--- config.mk ---
export PLATFORM = ihp-sg13g2
export DESIGN_NAME = uart_tx_sched
export DESIGN_NICKNAME = d
export VERILOG_FILES = /design/src/rtl/tmcu_pkg.sv /design/src/rtl/tmcu_sync_fifo.sv /design/src/rtl/uart_tx_sched.sv
export SDC_FILE = /design/constraint.sdc
export NUM_CORES = 1
export LEC_CHECK = 0
export ABC_AREA = 1
export BUFFER_PORTS_ARGS = -buffer_cell sg13g2_buf_2
export CORE_MARGIN = 25
export CORE_UTILIZATION = 30
export DETAILED_ROUTE_END_ITERATION = 16
export SETUP_SLACK_MARGIN = 0.4
export SLEW_MARGIN = 0
export SYNTH_ARGS = -nofsm -noshare
export SYNTH_HDL_FRONTEND = slang
export SYNTH_SLANG_ARGS = --single-unit
--- constraint.sdc ---
create_clock -name clk -period 3.45 [get_ports clk]
set_input_delay 0.69 -clock clk [delete_from_list [all_inputs] [get_ports clk]]
set_output_delay 0.69 -clock clk [all_outputs]
set_load 0.01 [all_outputs]
--- src/rtl/tmcu_pkg.sv ---
// Shared definitions for the TX scheduler: register offsets, CTRL/STATUS bit
// positions and the scheduler state encoding.
package tmcu_pkg;

    localparam logic [3:0] OFF_DATA   = 4'h0;
    localparam logic [3:0] OFF_STATUS = 4'h4;
    localparam logic [3:0] OFF_CTRL   = 4'h8;

    localparam int CTRL_EN_BIT     = 0;
    localparam int CTRL_IE_BIT     = 1;
    localparam int STAT_FULL_BIT   = 0;
    localparam int STAT_EMPTY_BIT  = 1;
    localparam int STAT_BUSY_BIT   = 2;
    localparam int STAT_CNT_LSB    = 4;
    localparam int STAT_CNT_W      = 5;

    typedef enum logic [1:0] {
        ST_IDLE,
        ST_START,
        ST_WAIT_BUSY,
        ST_WAIT_DONE
    } tx_state_t;

endpackage

--- src/rtl/tmcu_sync_fifo.sv ---
// Circular single-clock FIFO with a combinational head word; pushes into a full
// FIFO and pops from an empty one are ignored.
module tmcu_sync_fifo #(
    parameter int DEPTH = 8,
    parameter int WIDTH = 8,
    localparam int AW = $clog2(DEPTH)
) (
    input  logic             clk,
    input  logic             rst_n,
    input  logic             push,
    input  logic [WIDTH-1:0] push_data,
    input  logic             pop,
    output logic [WIDTH-1:0] head_data,
    output logic             full,
    output logic             empty,
    output logic [AW:0]      count
);

    logic [WIDTH-1:0] mem_reg [DEPTH];
    logic [AW-1:0]    wr_ptr_reg;
    logic [AW-1:0]    rd_ptr_reg;
    logic [AW:0]      count_reg;
    logic             push_ok;
    logic             pop_ok;

    // Full is judged on the pre-edge count, so a same-cycle pop never rescues a push.
    assign full    = (count_reg == (AW+1)'(DEPTH));
    assign empty   = (count_reg == '0);
    assign push_ok = push & ~full;
    assign pop_ok  = pop & ~empty;

    always_ff @(posedge clk) begin
        if (!rst_n) begin
            wr_ptr_reg <= '0;
            rd_ptr_reg <= '0;
            count_reg  <= '0;
        end else begin
            if (push_ok) wr_ptr_reg <= wr_ptr_reg + AW'(1);
            if (pop_ok)  rd_ptr_reg <= rd_ptr_reg + AW'(1);
            case ({push_ok, pop_ok})
                2'b10:   count_reg <= count_reg + (AW+1)'(1);
                2'b01:   count_reg <= count_reg - (AW+1)'(1);
                default: count_reg <= count_reg;
            endcase
        end
    end

    always_ff @(posedge clk) begin
        if (push_ok) mem_reg[wr_ptr_reg] <= push_data;
    end

    assign head_data = mem_reg[rd_ptr_reg];
    assign count     = count_reg;

endmodule

--- src/rtl/uart_tx_sched.sv ---
// APB-programmed TX byte scheduler: buffers bytes in a FIFO and hands them one
// at a time to a UART transmitter using a start/ready handshake.
module uart_tx_sched
    import tmcu_pkg::*;
#(
    parameter int DEPTH = 8,
    localparam int CW = $clog2(DEPTH) + 1
) (
    input  logic        clk,
    input  logic        rst_n,
    input  logic        psel,
    input  logic        penable,
    input  logic        pwrite,
    input  logic [3:0]  paddr,
    input  logic [31:0] pwdata,
    output logic [31:0] prdata,
    output logic        pready,
    output logic        pslverr,
    output logic        tx_start,
    output logic [7:0]  tx_data,
    input  logic        tx_ready,
    output logic        irq
);

    tx_state_t   state_reg, state_next;
    logic [1:0]  wait_cnt_reg, wait_cnt_next;
    logic [7:0]  tx_data_reg, tx_data_next;
    logic        en_reg, ie_reg, irq_reg;
    logic        access, sel_data, sel_status, sel_ctrl, sel_bad;
    logic        fifo_push, fifo_pop, fifo_full, fifo_empty;
    logic [7:0]  fifo_head;
    logic [CW-1:0] fifo_count;
    logic [31:0] status_word;
    logic        unused_bits;

    assign access     = psel & penable;
    assign sel_data   = (paddr[3:2] == OFF_DATA[3:2]);
    assign sel_status = (paddr[3:2] == OFF_STATUS[3:2]);
    assign sel_ctrl   = (paddr[3:2] == OFF_CTRL[3:2]);
    assign sel_bad    = ~(sel_data | sel_status | sel_ctrl);
    assign fifo_push  = access & pwrite & sel_data;
    assign unused_bits = ^{pwdata[31:8], paddr[1:0]};

    tmcu_sync_fifo #(.DEPTH(DEPTH), .WIDTH(8)) u_fifo (
        .clk       (clk),
        .rst_n     (rst_n),
        .push      (fifo_push),
        .push_data (pwdata[7:0]),
        .pop       (fifo_pop),
        .head_data (fifo_head),
        .full      (fifo_full),
        .empty     (fifo_empty),
        .count     (fifo_count)
    );

    always_ff @(posedge clk) begin
        if (!rst_n) begin
            en_reg <= 1'b0;
            ie_reg <= 1'b0;
        end else if (access && pwrite && sel_ctrl) begin
            en_reg <= pwdata[CTRL_EN_BIT];
            ie_reg <= pwdata[CTRL_IE_BIT];
        end
    end

    always_comb begin
        status_word = '0;
        status_word[STAT_FULL_BIT]  = fifo_full;
        status_word[STAT_EMPTY_BIT] = fifo_empty;
        status_word[STAT_BUSY_BIT]  = (state_reg != ST_IDLE);
        status_word[STAT_CNT_LSB +: STAT_CNT_W] = STAT_CNT_W'(fifo_count);
    end

    always_comb begin
        prdata = '0;
        if (rst_n && access) begin
            if (sel_status) prdata = status_word;
            else if (sel_ctrl) begin
                prdata[CTRL_EN_BIT] = en_reg;
                prdata[CTRL_IE_BIT] = ie_reg;
            end
        end
    end

    assign pready  = 1'b1;
    assign pslverr = rst_n & access &
                     (sel_bad | (pwrite & sel_status) | (pwrite & sel_data & fifo_full));

    always_ff @(posedge clk) begin
        if (!rst_n) begin
            state_reg    <= ST_IDLE;
            wait_cnt_reg <= 2'd0;
            tx_data_reg  <= 8'd0;
            irq_reg      <= 1'b0;
        end else begin
            state_reg    <= state_next;
            wait_cnt_reg <= wait_cnt_next;
            tx_data_reg  <= tx_data_next;
            irq_reg      <= ie_reg & fifo_empty & (state_reg == ST_IDLE);
        end
    end

    always_comb begin
        state_next    = state_reg;
        wait_cnt_next = wait_cnt_reg;
        tx_data_next  = tx_data_reg;
        fifo_pop      = 1'b0;
        case (state_reg)
            ST_IDLE: begin
                if (en_reg && !fifo_empty && tx_ready) begin
                    state_next   = ST_START;
                    tx_data_next = fifo_head;
                    fifo_pop     = 1'b1;
                end
            end
            ST_START: begin
                state_next    = ST_WAIT_BUSY;
                wait_cnt_next = 2'd0;
            end
            ST_WAIT_BUSY: begin
                // A UART that never drops ready took the byte instantly; give up after 4 cycles.
                if (!tx_ready)                state_next = ST_WAIT_DONE;
                else if (wait_cnt_reg == 2'd3) state_next = ST_IDLE;
                else                          wait_cnt_next = wait_cnt_reg + 2'd1;
            end
            ST_WAIT_DONE: begin
                if (tx_ready) state_next = ST_IDLE;
            end
            default: state_next = ST_IDLE;
        endcase
    end

    assign tx_start = (state_reg == ST_START);
    assign tx_data  = tx_data_reg;
    assign irq      = irq_reg;

endmodule

==> flow_metrics.py, run 1 <==
metrics = {
    "run_status": {
        "status": "complete, but fails checks",
        "violations": "fanout limit",
    },
    "clock_network": {
        "cts_sinks": 89,
        "cts_buffers": 17,
        "cts_resized": 0,
        "cts_setup_buffers": 0,
        "clk_path_buf_depth": 2,
        "clk_latency_ns": 0.30,
        "ctsHoldBuffers": 0,
        "clkTransAtPathRegs_ns": 0.03,
        "root_buffer": "buf_8",
        "tritoncts": "done",
        "htreeDepth": 4,
    },
    "logic_synthesis": {
        "ys.flop_type": "dfrbpq_1",
        "yosysTopAreaCell": "dfrbpq_1",
        "synthCells": 518,
        "ys_ff_latch": 89,
        "avgSynthCellArea_um2": 15.4,
        "yosys.area.top_type_share": 0.546,
        "ys_top_cells_by_count": "98 x nand2_1, 89 x dfrbpq_1, 77 x o21ai_1, 49 x nand3_1, 34 x buf_1",
        "yosysWarnings": 1,
        "synthTopCellsByArea": "dfrbpq_1 55%, nand2_1 8.9%, o21ai_1 8.7%",
        "ys_seq_area_frac": 0.546,
        "synth_area_mm2": 0.00799,
        "synth.most_common_cell": "nand2_1",
        "ys_types": 28,
    },
    "worst_hold_path": {
        "min_from": "u_fifo.mem_reg[5][6]",
        "hold_class": "register to register",
        "min_path_cells": 2,
        "hold_path_end": "u_fifo.mem_reg[5][6]",
    },
    "timing": {
        "max_slew_margin": 0.860,
        "setup_viol": 0,
        "fin_skew_ns": 0.00986,
        "min_period_ns": 2.21,
        "fmax_ghz": 0.452,
        "hold_viol_final": 0,
        "drv_fanout": 1,
        "final.setup.tns_ns": 0,
        "finalCritPeriodShare": 0.641,
        "rsz0062_at_grt": "no",
        "slew_violations": 0,
        "worst_slew_pin_slew_ns": 0.352,
    },
    "floorplan": {
        "nWellTaps": 0,
        "fp-row-count": 42,
        "ioPinCount": 86,
        "start_util": 0.309,
        "die_x_um": 213,
        "coreArea_mm2": 0.0258,
        "dieArea_mm2": 0.0455,
        "die_y_um": 213,
    },
    "detailed_routing": {
        "drt-initial-drc-count": 137,
        "routed_wl_mm": 14.5,
        "drt_first_pass_iters": 5,
        "drc": 0,
        "antenna_left": 0,
        "vias": 3487,
        "viasPerCell": 5.19,
        "route.detailed.wl_per_inst_um": 21.6,
    },
    "cells_and_area": {
        "nFillCells": 1675,
        "syn_to_final_growth_pct": 21.2,
        "largest_reg_flops": 64,
        "final_core_util": 0.375,
        "nets": 709,
        "drive_gt1_frac": 0.0923,
        "antenna-diode-count": 0,
    },
    "power_and_ir_drop": {
        "ir_worst_vdd_mv": 6.24,
        "total_leakage_power_nw": 1050,
        "power_density_mw_per_mm2": 261,
    },
    "global_routing": {
        "grt.total_usage": 0.0438,
        "grt_first_pass_wirelength_mm": 22.7,
        "grt_pass1_vias": 3653,
        "antenna_found_initial": 0,
        "grt_max_degree": 17,
        "grt.overflow.total": 0,
    },
    "worst_setup_path": {
        "endpoint_kind": "primary output",
        "reg2regPathDepth": 8,
        "worstSetupPathType": "input port to primary output",
        "crit_start": "penable",
        "rrSetupSlack_ns": 1.84,
        "worstPathArrival_ns": 1.52,
        "startpoint_type": "input port",
        "rr_endpoint": "tx_data[0]",
        "cp_data_required_time_ns": 2.76,
        "crit_path_max_fanout": 6,
        "reg2reg_from": "u_fifo.count[1]",
    },
    "placed_design": {
        "place_hpwl_mm": 11.4,
        "gp_congestion": 0.521,
        "port_buffers": 33,
    },
    "run": {
        "drv_cap": 0,
    },
}
==> metal layers <==
metal / wire length, um / vias to the layer above / part of all wire / global-route usage
Metal1: - / 1945 / - / -
Metal2: 7730 / 1514 / 0.53 / 0.103
Metal3: 6640 / 28 / 0.46 / 0.0750
Metal4: 126 / 0 / 0.0087 / 0
Metal5: 0 / - / 0 / 0
==> worst max path at each step <==
stage | to | slack, ns | cells after the start
floorplan | prdata[0] | 1.31 | 7
global placement | prdata[0] | 1.25 | 8
detailed placement | prdata[0] | 1.23 | 8
CTS | prdata[0] | 1.22 | 8
global route | prdata[0] | 1.10 | 8
finish | prdata[0] | 1.24 | 8
==> metrics by stage <==
| step | total power [mW] | cell area [um2] | std cells | worst slack (ns) | hold WS [ns] |
|---|---|---|---|---|---|
| after floorplan | 1.51 | 8810 | 631 | 1.31 | 0.265 |
| after global placement | 1.53 | 8890 | 648 | 1.25 | 0.274 |
| after detailed placement | 1.53 | 8890 | 648 | 1.23 | 0.279 |
| after CTS | 2.55 | 9680 | 672 | 1.22 | 0.288 |
| after global routing | 2.60 | 9680 | 672 | 1.10 | 0.301 |
| final | 2.53 | 9680 | 672 | 1.24 | 0.287 |
==> critical path: stages <==
cell and delay, ns:
buf_2 0.06, nand2_2 0.07, nor2_1 0.13, nand3_1 0.24
nor2_1 0.12, nand2b_1 0.08, nand2_1 0.04, buf_2 0.09
==> layout by cell type (no fill, tap or decap), drive strengths merged <==
| master | count |
|---|---|
| nor2 | 26 |
| a22oi | 7 |
| nand2b | 32 |
| nand2 | 103 |
| buf | 84 |
| tielo | 25 |
| and3 | 2 |
| a21oi | 33 |
| nor2b | 5 |
| nand3 | 49 |
| nor3 | 8 |
| tiehi | 90 |
| inv | 38 |
| xnor2 | 1 |
| nand4 | 1 |
| o21ai | 77 |
| dfrbpq | 89 |
| nor4 | 1 |
| a221oi | 1 |
==> power breakdown <==
part	internal [mW]	switching (mW)
Sequential	1.43	0.00784
Clock	0.699	0.312
Combinational	0.0274	0.0540
==> layout make-up <==
class / count / area (um2) / share of cell area
clock buffers: 17 / 749 / 0.0774
clock inverters: 7 / 38.1 / 0.00394
inverters: 31 / 178 / 0.0184
multi-input cells: 346 / 2980 / 0.307
flip-flops and latches: 89 / 4360 / 0.450
tie cells: 115 / 835 / 0.0862
repair buffers: 67 / 546 / 0.0564
==> cells by family (layout without fill, tap and decap cells) <==
kind of cell	after synthesis	count (layout)	share of synthesized area
compound gates	118	118	0.136
xor+xnor	1	1	0.00182
buf+inv	81	122	0.0802
flops	89	89	0.546
other cells	2	115	0.00182
simple gates	227	227	0.234
No activity file was read; power rests on OpenSTA's default activity.
==> run 2: changes to the inputs <==
--- a/config.mk
+++ b/config.mk
@@ -5,7 +5,7 @@
 export SDC_FILE = /design/constraint.sdc
 export NUM_CORES = 1
 export LEC_CHECK = 0
-export ABC_AREA = 1
+export ABC_AREA = 0
 export BUFFER_PORTS_ARGS = -buffer_cell sg13g2_buf_2
 export CORE_MARGIN = 25
 export CORE_UTILIZATION = 30
==> constraint.sdc (replaced) <==
create_clock -name clk -period 1.85 [get_ports clk]
set_input_delay 0.37 -clock clk [delete_from_list [all_inputs] [get_ports clk]]
set_output_delay 0.37 -clock clk [all_outputs]
set_load 0.01 [all_outputs]
==> flow_metrics.py, run 2 <==
metrics = {
    "clock_network": {
        "tritoncts": "done",
        "clk_path_buf_depth": 2,
        "cts_buffers": 17,
        "cts_sinks": 89,
        "root_buffer": "buf_8",
        "htreeDepth": 4,
        "ctsHoldBuffers": 0,
        "clk_latency_ns": 0.29,
        "clkTransAtPathRegs_ns": 0.03,
    },
    "detailed_routing": {
        "drc": 0,
        "drt-initial-drc-count": 97,
        "route.detailed.wl_per_inst_um": 27.5,
        "drt_first_pass_iters": 4,
        "viasPerCell": 5.31,
        "routed_wl_mm": 14.0,
        "metal4_length_um": 42,
        "antenna_left": 0,
        "metal3_length_mm": 5.38,
        "wl_metal2_mm": 8.56,
        "vias": 2703,
    },
    "power_and_ir_drop": {
        "total_leakage_power_nw": 1050,
        "ir_worst_vdd_mv": 6.31,
        "power_density_mw_per_mm2": 490,
        "total_power_mw": 4.75,
    },
    "cells_and_area": {
        "nFillCells": 1551,
        "nets": 546,
        "drive_gt1_frac": 0.141,
        "seqCellArea_mm2": 0.00436,
        "stdcell_count": 509,
        "largest_reg_flops": 64,
        "layout_commonest_cell": "tiehi",
        "final_cell_mix": "90 x tiehi, 89 x dfrbpq_1, 67 x mux2_1, 39 x buf_2, 25 x tielo",
        "syn_to_final_growth_pct": 23.2,
        "multi_input_area_mm2": 0.00312,
        "final_core_util": 0.378,
        "antenna-diode-count": 0,
        "postLayoutCellArea_mm2": 0.00969,
    },
    "floorplan": {
        "ioPinCount": 86,
        "start_util": 0.307,
        "coreArea_mm2": 0.0256,
        "fp-row-count": 42,
        "nWellTaps": 0,
        "die_y_um": 212,
        "dieArea_mm2": 0.0449,
        "die_x_um": 212,
    },
    "timing": {
        "layout_setup_ws_ns": 0.435,
        "fmax_ghz": 0.707,
        "fin_hold_ws_ns": 0.286,
        "finalCritPeriodShare": 0.765,
        "drv_fanout": 1,
        "max_slew_margin": 0.887,
        "rsz0062_at_grt": "yes",
        "hold_viol_final": 0,
        "min_period_ns": 1.41,
        "worst_slew_pin_slew_ns": 0.282,
        "final.setup.tns_ns": 0,
        "setup_viol": 0,
        "slew_violations": 0,
        "fin_skew_ns": 0.00501,
    },
    "global_routing": {
        "grt_max_degree": 17,
        "grt_first_pass_wirelength_mm": 21.4,
        "grt_pass1_vias": 2958,
        "grt.total_usage": 0.0424,
        "antenna_found_initial": 0,
        "grt.overflow.total": 0,
    },
    "logic_synthesis": {
        "avgSynthCellArea_um2": 22.3,
        "synthCells": 352,
        "yosysWarnings": 1,
        "ys.flop_type": "dfrbpq_1",
        "ys_types": 36,
        "synth.most_common_cell": "dfrbpq_1",
        "ys_ff_latch": 89,
        "yosysTopAreaCell": "dfrbpq_1",
        "synth_area_mm2": 0.00786,
        "ys_top_cells_by_count": "89 x dfrbpq_1, 67 x mux2_1, 33 x buf_1, 20 x a21oi_1, 19 x o21ai_1",
        "ys_seq_area_frac": 0.554,
        "yosys.area.top_type_share": 0.554,
        "synthTopCellsByArea": "dfrbpq_1 55%, mux2_1 15%, mux4_1 7.8%",
    },
    "worst_setup_path": {
        "crit_path_top_delay_cell": "dfrbpq_1",
        "worstSetupPathType": "register to register",
        "cp_data_required_time_ns": 2.02,
        "crit_path_max_fanout": 8,
        "path_cells": "nor3_2 > a21oi_2 > buf_2 > buf_1 > and2_1 > nand4_1 > buf_2 > mux2_1",
        "worstPathArrival_ns": 1.59,
        "startpoint_type": "register",
        "path_common_cell": "buf_2",
        "endpoint_kind": "register",
        "critical-path-max-stage-delay_ns": 0.26,
    },
    "placed_design": {
        "place_inst": 480,
        "port_buffers": 33,
        "placed_area_mm2": 0.00883,
        "gp_congestion": 0.493,
        "place_hpwl_mm": 10.6,
        "dp_slack_ns": 0.275,
    },
    "run_status": {
        "status": "complete, but fails checks",
        "violations": "fanout limit",
    },
    "run": {
        "drv_cap": 0,
    },
    "worst_hold_path": {
        "hold_class": "input port to register",
    },
}
[run 2: path summary, 6_finish.rpt]
path / endpoint / cells past startpoint / startpoint / slack (ns)
max reg2reg: u_fifo.mem_reg[7][2] / 8 / u_fifo.count[1] / 0.44
min: u_fifo.mem_reg[5][0] / 2 / pwdata[0] / 0.29
max: u_fifo.mem_reg[7][2] / 8 / u_fifo.count[1] / 0.44
min reg2reg: irq / 1 / ie_reg / 0.31
[run 2: timing repair]
item,4_1_cts,5_1_grt
setup endpoints to repair,20,39
pin swaps,1,2
setup buffers,1,4
cloned,0,0
gates resized for setup,1,7
[run 2: cells by family (layout without fill, tap and decap cells)]
kind of cell           count (synthesis)  after routing  synth area share
AND/OR/NAND/NOR                       78             78            0.0971
XOR/XNOR                               7              7            0.0129
other                                  2            115           0.00185
AO/OA/AOI/OAI                         44             44            0.0524
multiplexers                          83             83             0.232
buffers and inverters                 49             93            0.0491
flip-flops                            89             89             0.554
[run 2: area by class of cell]
type / count / area share
clock inverters: 7 / 0.00393
multi-input cells: 212 / 0.322
repair buffers: 64 / 0.0575
flip-flops and latches: 89 / 0.450
tie cells: 115 / 0.0862
inverters: 5 / 0.00281
clock buffers: 17 / 0.0774
[run 2: critical path, delay by kind of cell, from the launching register on]
family	cells	cell delay, ns
muxes	1	0.17
DFF	1	0.26
buffers and inverters	3	0.38
AOI/OAI and AO/OA	1	0.11
and+or+nand+nor	3	0.37
[run 2: where the power goes]
| part | switching, mW | total (mW) | internal [mW] |
|---|---|---|---|
| registers | 0.0171 | 2.69 | 2.67 |
| logic | 0.0920 | 0.172 | 0.0803 |
| clock network | 0.586 | 1.89 | 1.30 |
[run 2: layer usage]
metal | up-vias | share of wire | GRT usage
Metal1 | 1515 | - | -
Metal2 | 1176 | 0.61 | 0.114
Metal3 | 12 | 0.39 | 0.0616
Metal4 | 0 | 0.0030 | 0
Metal5 | - | 0 | 0
==> run 3: changes to the inputs <==
--- a/config.mk
+++ b/config.mk
@@ -5,7 +5,7 @@
 export SDC_FILE = /design/constraint.sdc
 export NUM_CORES = 1
 export LEC_CHECK = 0
-export ABC_AREA = 0
+export ABC_AREA = 1
 export BUFFER_PORTS_ARGS = -buffer_cell sg13g2_buf_2
 export CORE_MARGIN = 25
 export CORE_UTILIZATION = 30
==> constraint.sdc (replaced) <==
create_clock -name clk -period 1.2 [get_ports clk]
set_input_delay 0.24 -clock clk [delete_from_list [all_inputs] [get_ports clk]]
set_output_delay 0.24 -clock clk [all_outputs]
set_load 0.01 [all_outputs]
==> flow_metrics.py, run 3 (synthesis gave the netlist of run 1 again) <==
metrics = {
    "run_status": {
        "status": "complete, but fails checks",
        "violations": "fanout limit, setup timing",
    },
    "worst_setup_path": {
        "endpoint_kind": "register",
        "worstSetupPathType": "register to register",
        "worstPathArrival_ns": 1.40,
        "rrSetupSlack_ns": -0.04,
        "startpoint_type": "register",
        "crit_path_max_fanout": 8,
        "cp_data_required_time_ns": 1.36,
    },
    "global_routing": {
        "grt.total_usage": 0.0500,
        "grt.overflow.total": 0,
        "metal2_usage": 0.120,
        "grt_pass1_vias": 4030,
        "grtUsagemetal3": 0.0835,
        "antenna_found_initial": 0,
        "grt_first_pass_wirelength_mm": 25.7,
        "top_usage_layer": "Metal2",
        "use_metal4": 0,
        "grt_max_degree": 17,
    },
    "timing": {
        "final.setup.tns_ns": -0.326,
        "drv_fanout": 1,
        "max_slew_margin": 0.900,
        "fin_skew_ns": 0.00904,
        "rsz0062_at_grt": "yes",
        "worst_slew_pin_slew_ns": 0.251,
        "setup_viol": 21,
        "min_period_ns": 1.24,
        "layout_setup_ws_ns": -0.0405,
        "fmax_ghz": 0.806,
        "fin_hold_ws_ns": 0.122,
        "hold_viol_final": 0,
        "finalCritPeriodShare": 1.03,
        "slew_violations": 0,
    },
    "floorplan": {
        "fp-row-count": 42,
        "start_util": 0.309,
        "ioPinCount": 86,
        "die_x_um": 213,
        "coreArea_mm2": 0.0258,
        "nWellTaps": 0,
        "dieArea_mm2": 0.0455,
        "die_y_um": 213,
    },
    "detailed_routing": {
        "vias": 3993,
        "drt_first_pass_iters": 4,
        "routed_wl_mm": 16.9,
        "antenna_left": 0,
        "route.detailed.wl_per_inst_um": 22.2,
        "drc": 0,
        "viasPerCell": 5.24,
        "drt-initial-drc-count": 162,
    },
    "cells_and_area": {
        "largest_reg_flops": 64,
        "drive_gt1_frac": 0.261,
        "nets": 791,
        "layout_commonest_cell": "tiehi",
        "antenna-diode-count": 0,
        "multi_input_area_mm2": 0.00322,
        "final_core_util": 0.443,
        "syn_to_final_growth_pct": 43.2,
        "postLayoutCellArea_mm2": 0.0114,
        "seqCellArea_mm2": 0.00438,
        "nFillCells": 1548,
        "final_cell_mix": "90 x tiehi, 77 x o21ai_1, 77 x dfrbpq_1, 74 x nand2_1, 61 x buf_1",
    },
    "worst_hold_path": {
        "hold_class": "input port to register",
    },
    "run": {
        "drv_cap": 0,
    },
    "clock_network": {
        "cts_sinks": 89,
        "cts_buffers": 17,
        "ctsHoldBuffers": 0,
        "clkTransAtPathRegs_ns": 0.03,
        "htreeDepth": 4,
        "root_buffer": "buf_8",
        "clk_latency_ns": 0.30,
        "tritoncts": "done",
        "clk_path_buf_depth": 2,
    },
    "placed_design": {
        "dp_slack_ns": -0.0591,
        "place_hpwl_mm": 12.3,
        "port_buffers": 33,
        "placed_area_mm2": 0.00955,
        "gp_congestion": 0.523,
    },
    "power_and_ir_drop": {
        "ir_worst_vdd_mv": 10.5,
        "power_density_mw_per_mm2": 652,
        "total_leakage_power_nw": 975,
    },
}
-- run 3: cell count changes in the layout (fill, tap and decap cells not counted), sizes merged, moves of 5 or more --
| cell | change |
|---|---|
| a21oi | +12 |
| and2 | -8 |
| nand3 | +44 |
| nand2 | +92 |
| nor3 | +5 |
| o21ai | +58 |
| buf | +93 |
| mux2 | -67 |
| nand2b | +20 |
| inv | +26 |
| nor2 | +11 |
| mux4 | -16 |
-- run 3: layout make-up --
class | count | area share
Sequential cell | 89 | 0.383
Multi-Input combinational cell | 346 | 0.281
Timing Repair Buffer | 149 | 0.170
Tie cell | 115 | 0.0729
Clock buffer | 25 | 0.0705
Inverter | 31 | 0.0195
Clock inverter | 7 | 0.00333
-- run 3: timing repair --
item,CTS,global route
endpoints found under the setup margin,103,107
cloned,0,0
pin swaps,15,9
setup buffers,23,19
gates resized for setup,70,46
-- run 3: per-layer routing --
metal	wire, um	vias up
Metal4	394	0
Metal5	0	-
Metal3	7540	66
Metal1	-	2134
Metal2	8950	1793
-- run 3: per-stage QoR --
stage,power (mW),instances
6_report,7.46,762
5_1_grt,7.66,762
4_1_cts,7.50,743
3_5_place_dp,4.40,688
3_3_place_gp,4.40,688
2_1_floorplan,4.35,631
-- run 3: worst paths after layout --
check | end | start | depth (start not counted)
min reg2reg | u_fifo.mem_reg[5][7] | u_fifo.mem_reg[5][7] | 2
max reg2reg | u_fifo.mem_reg[4][5] | u_fifo.count[2] | 11
min | wait_cnt_reg[1] | rst_n | 3
max | u_fifo.mem_reg[4][5] | u_fifo.count[2] | 11
-- run 3: power by group --
part           switching (mW)  internal, mW
Combinational           0.174         0.109
Clock                   0.961          2.09
Sequential             0.0238          4.11
Total                    1.16          6.30
-- run 3: critical path, cell delays in order (launching register included) --
cell and delay, ns:
dfrbpq_1 0.19, inv_4 0.05, nand3_1 0.07, nand2_2 0.07, buf_2 0.08, nor2b_2 0.07, buf_2 0.10, buf_8 0.07
nand4_1 0.09, buf_4 0.13, buf_8 0.09, o21ai_1 0.09
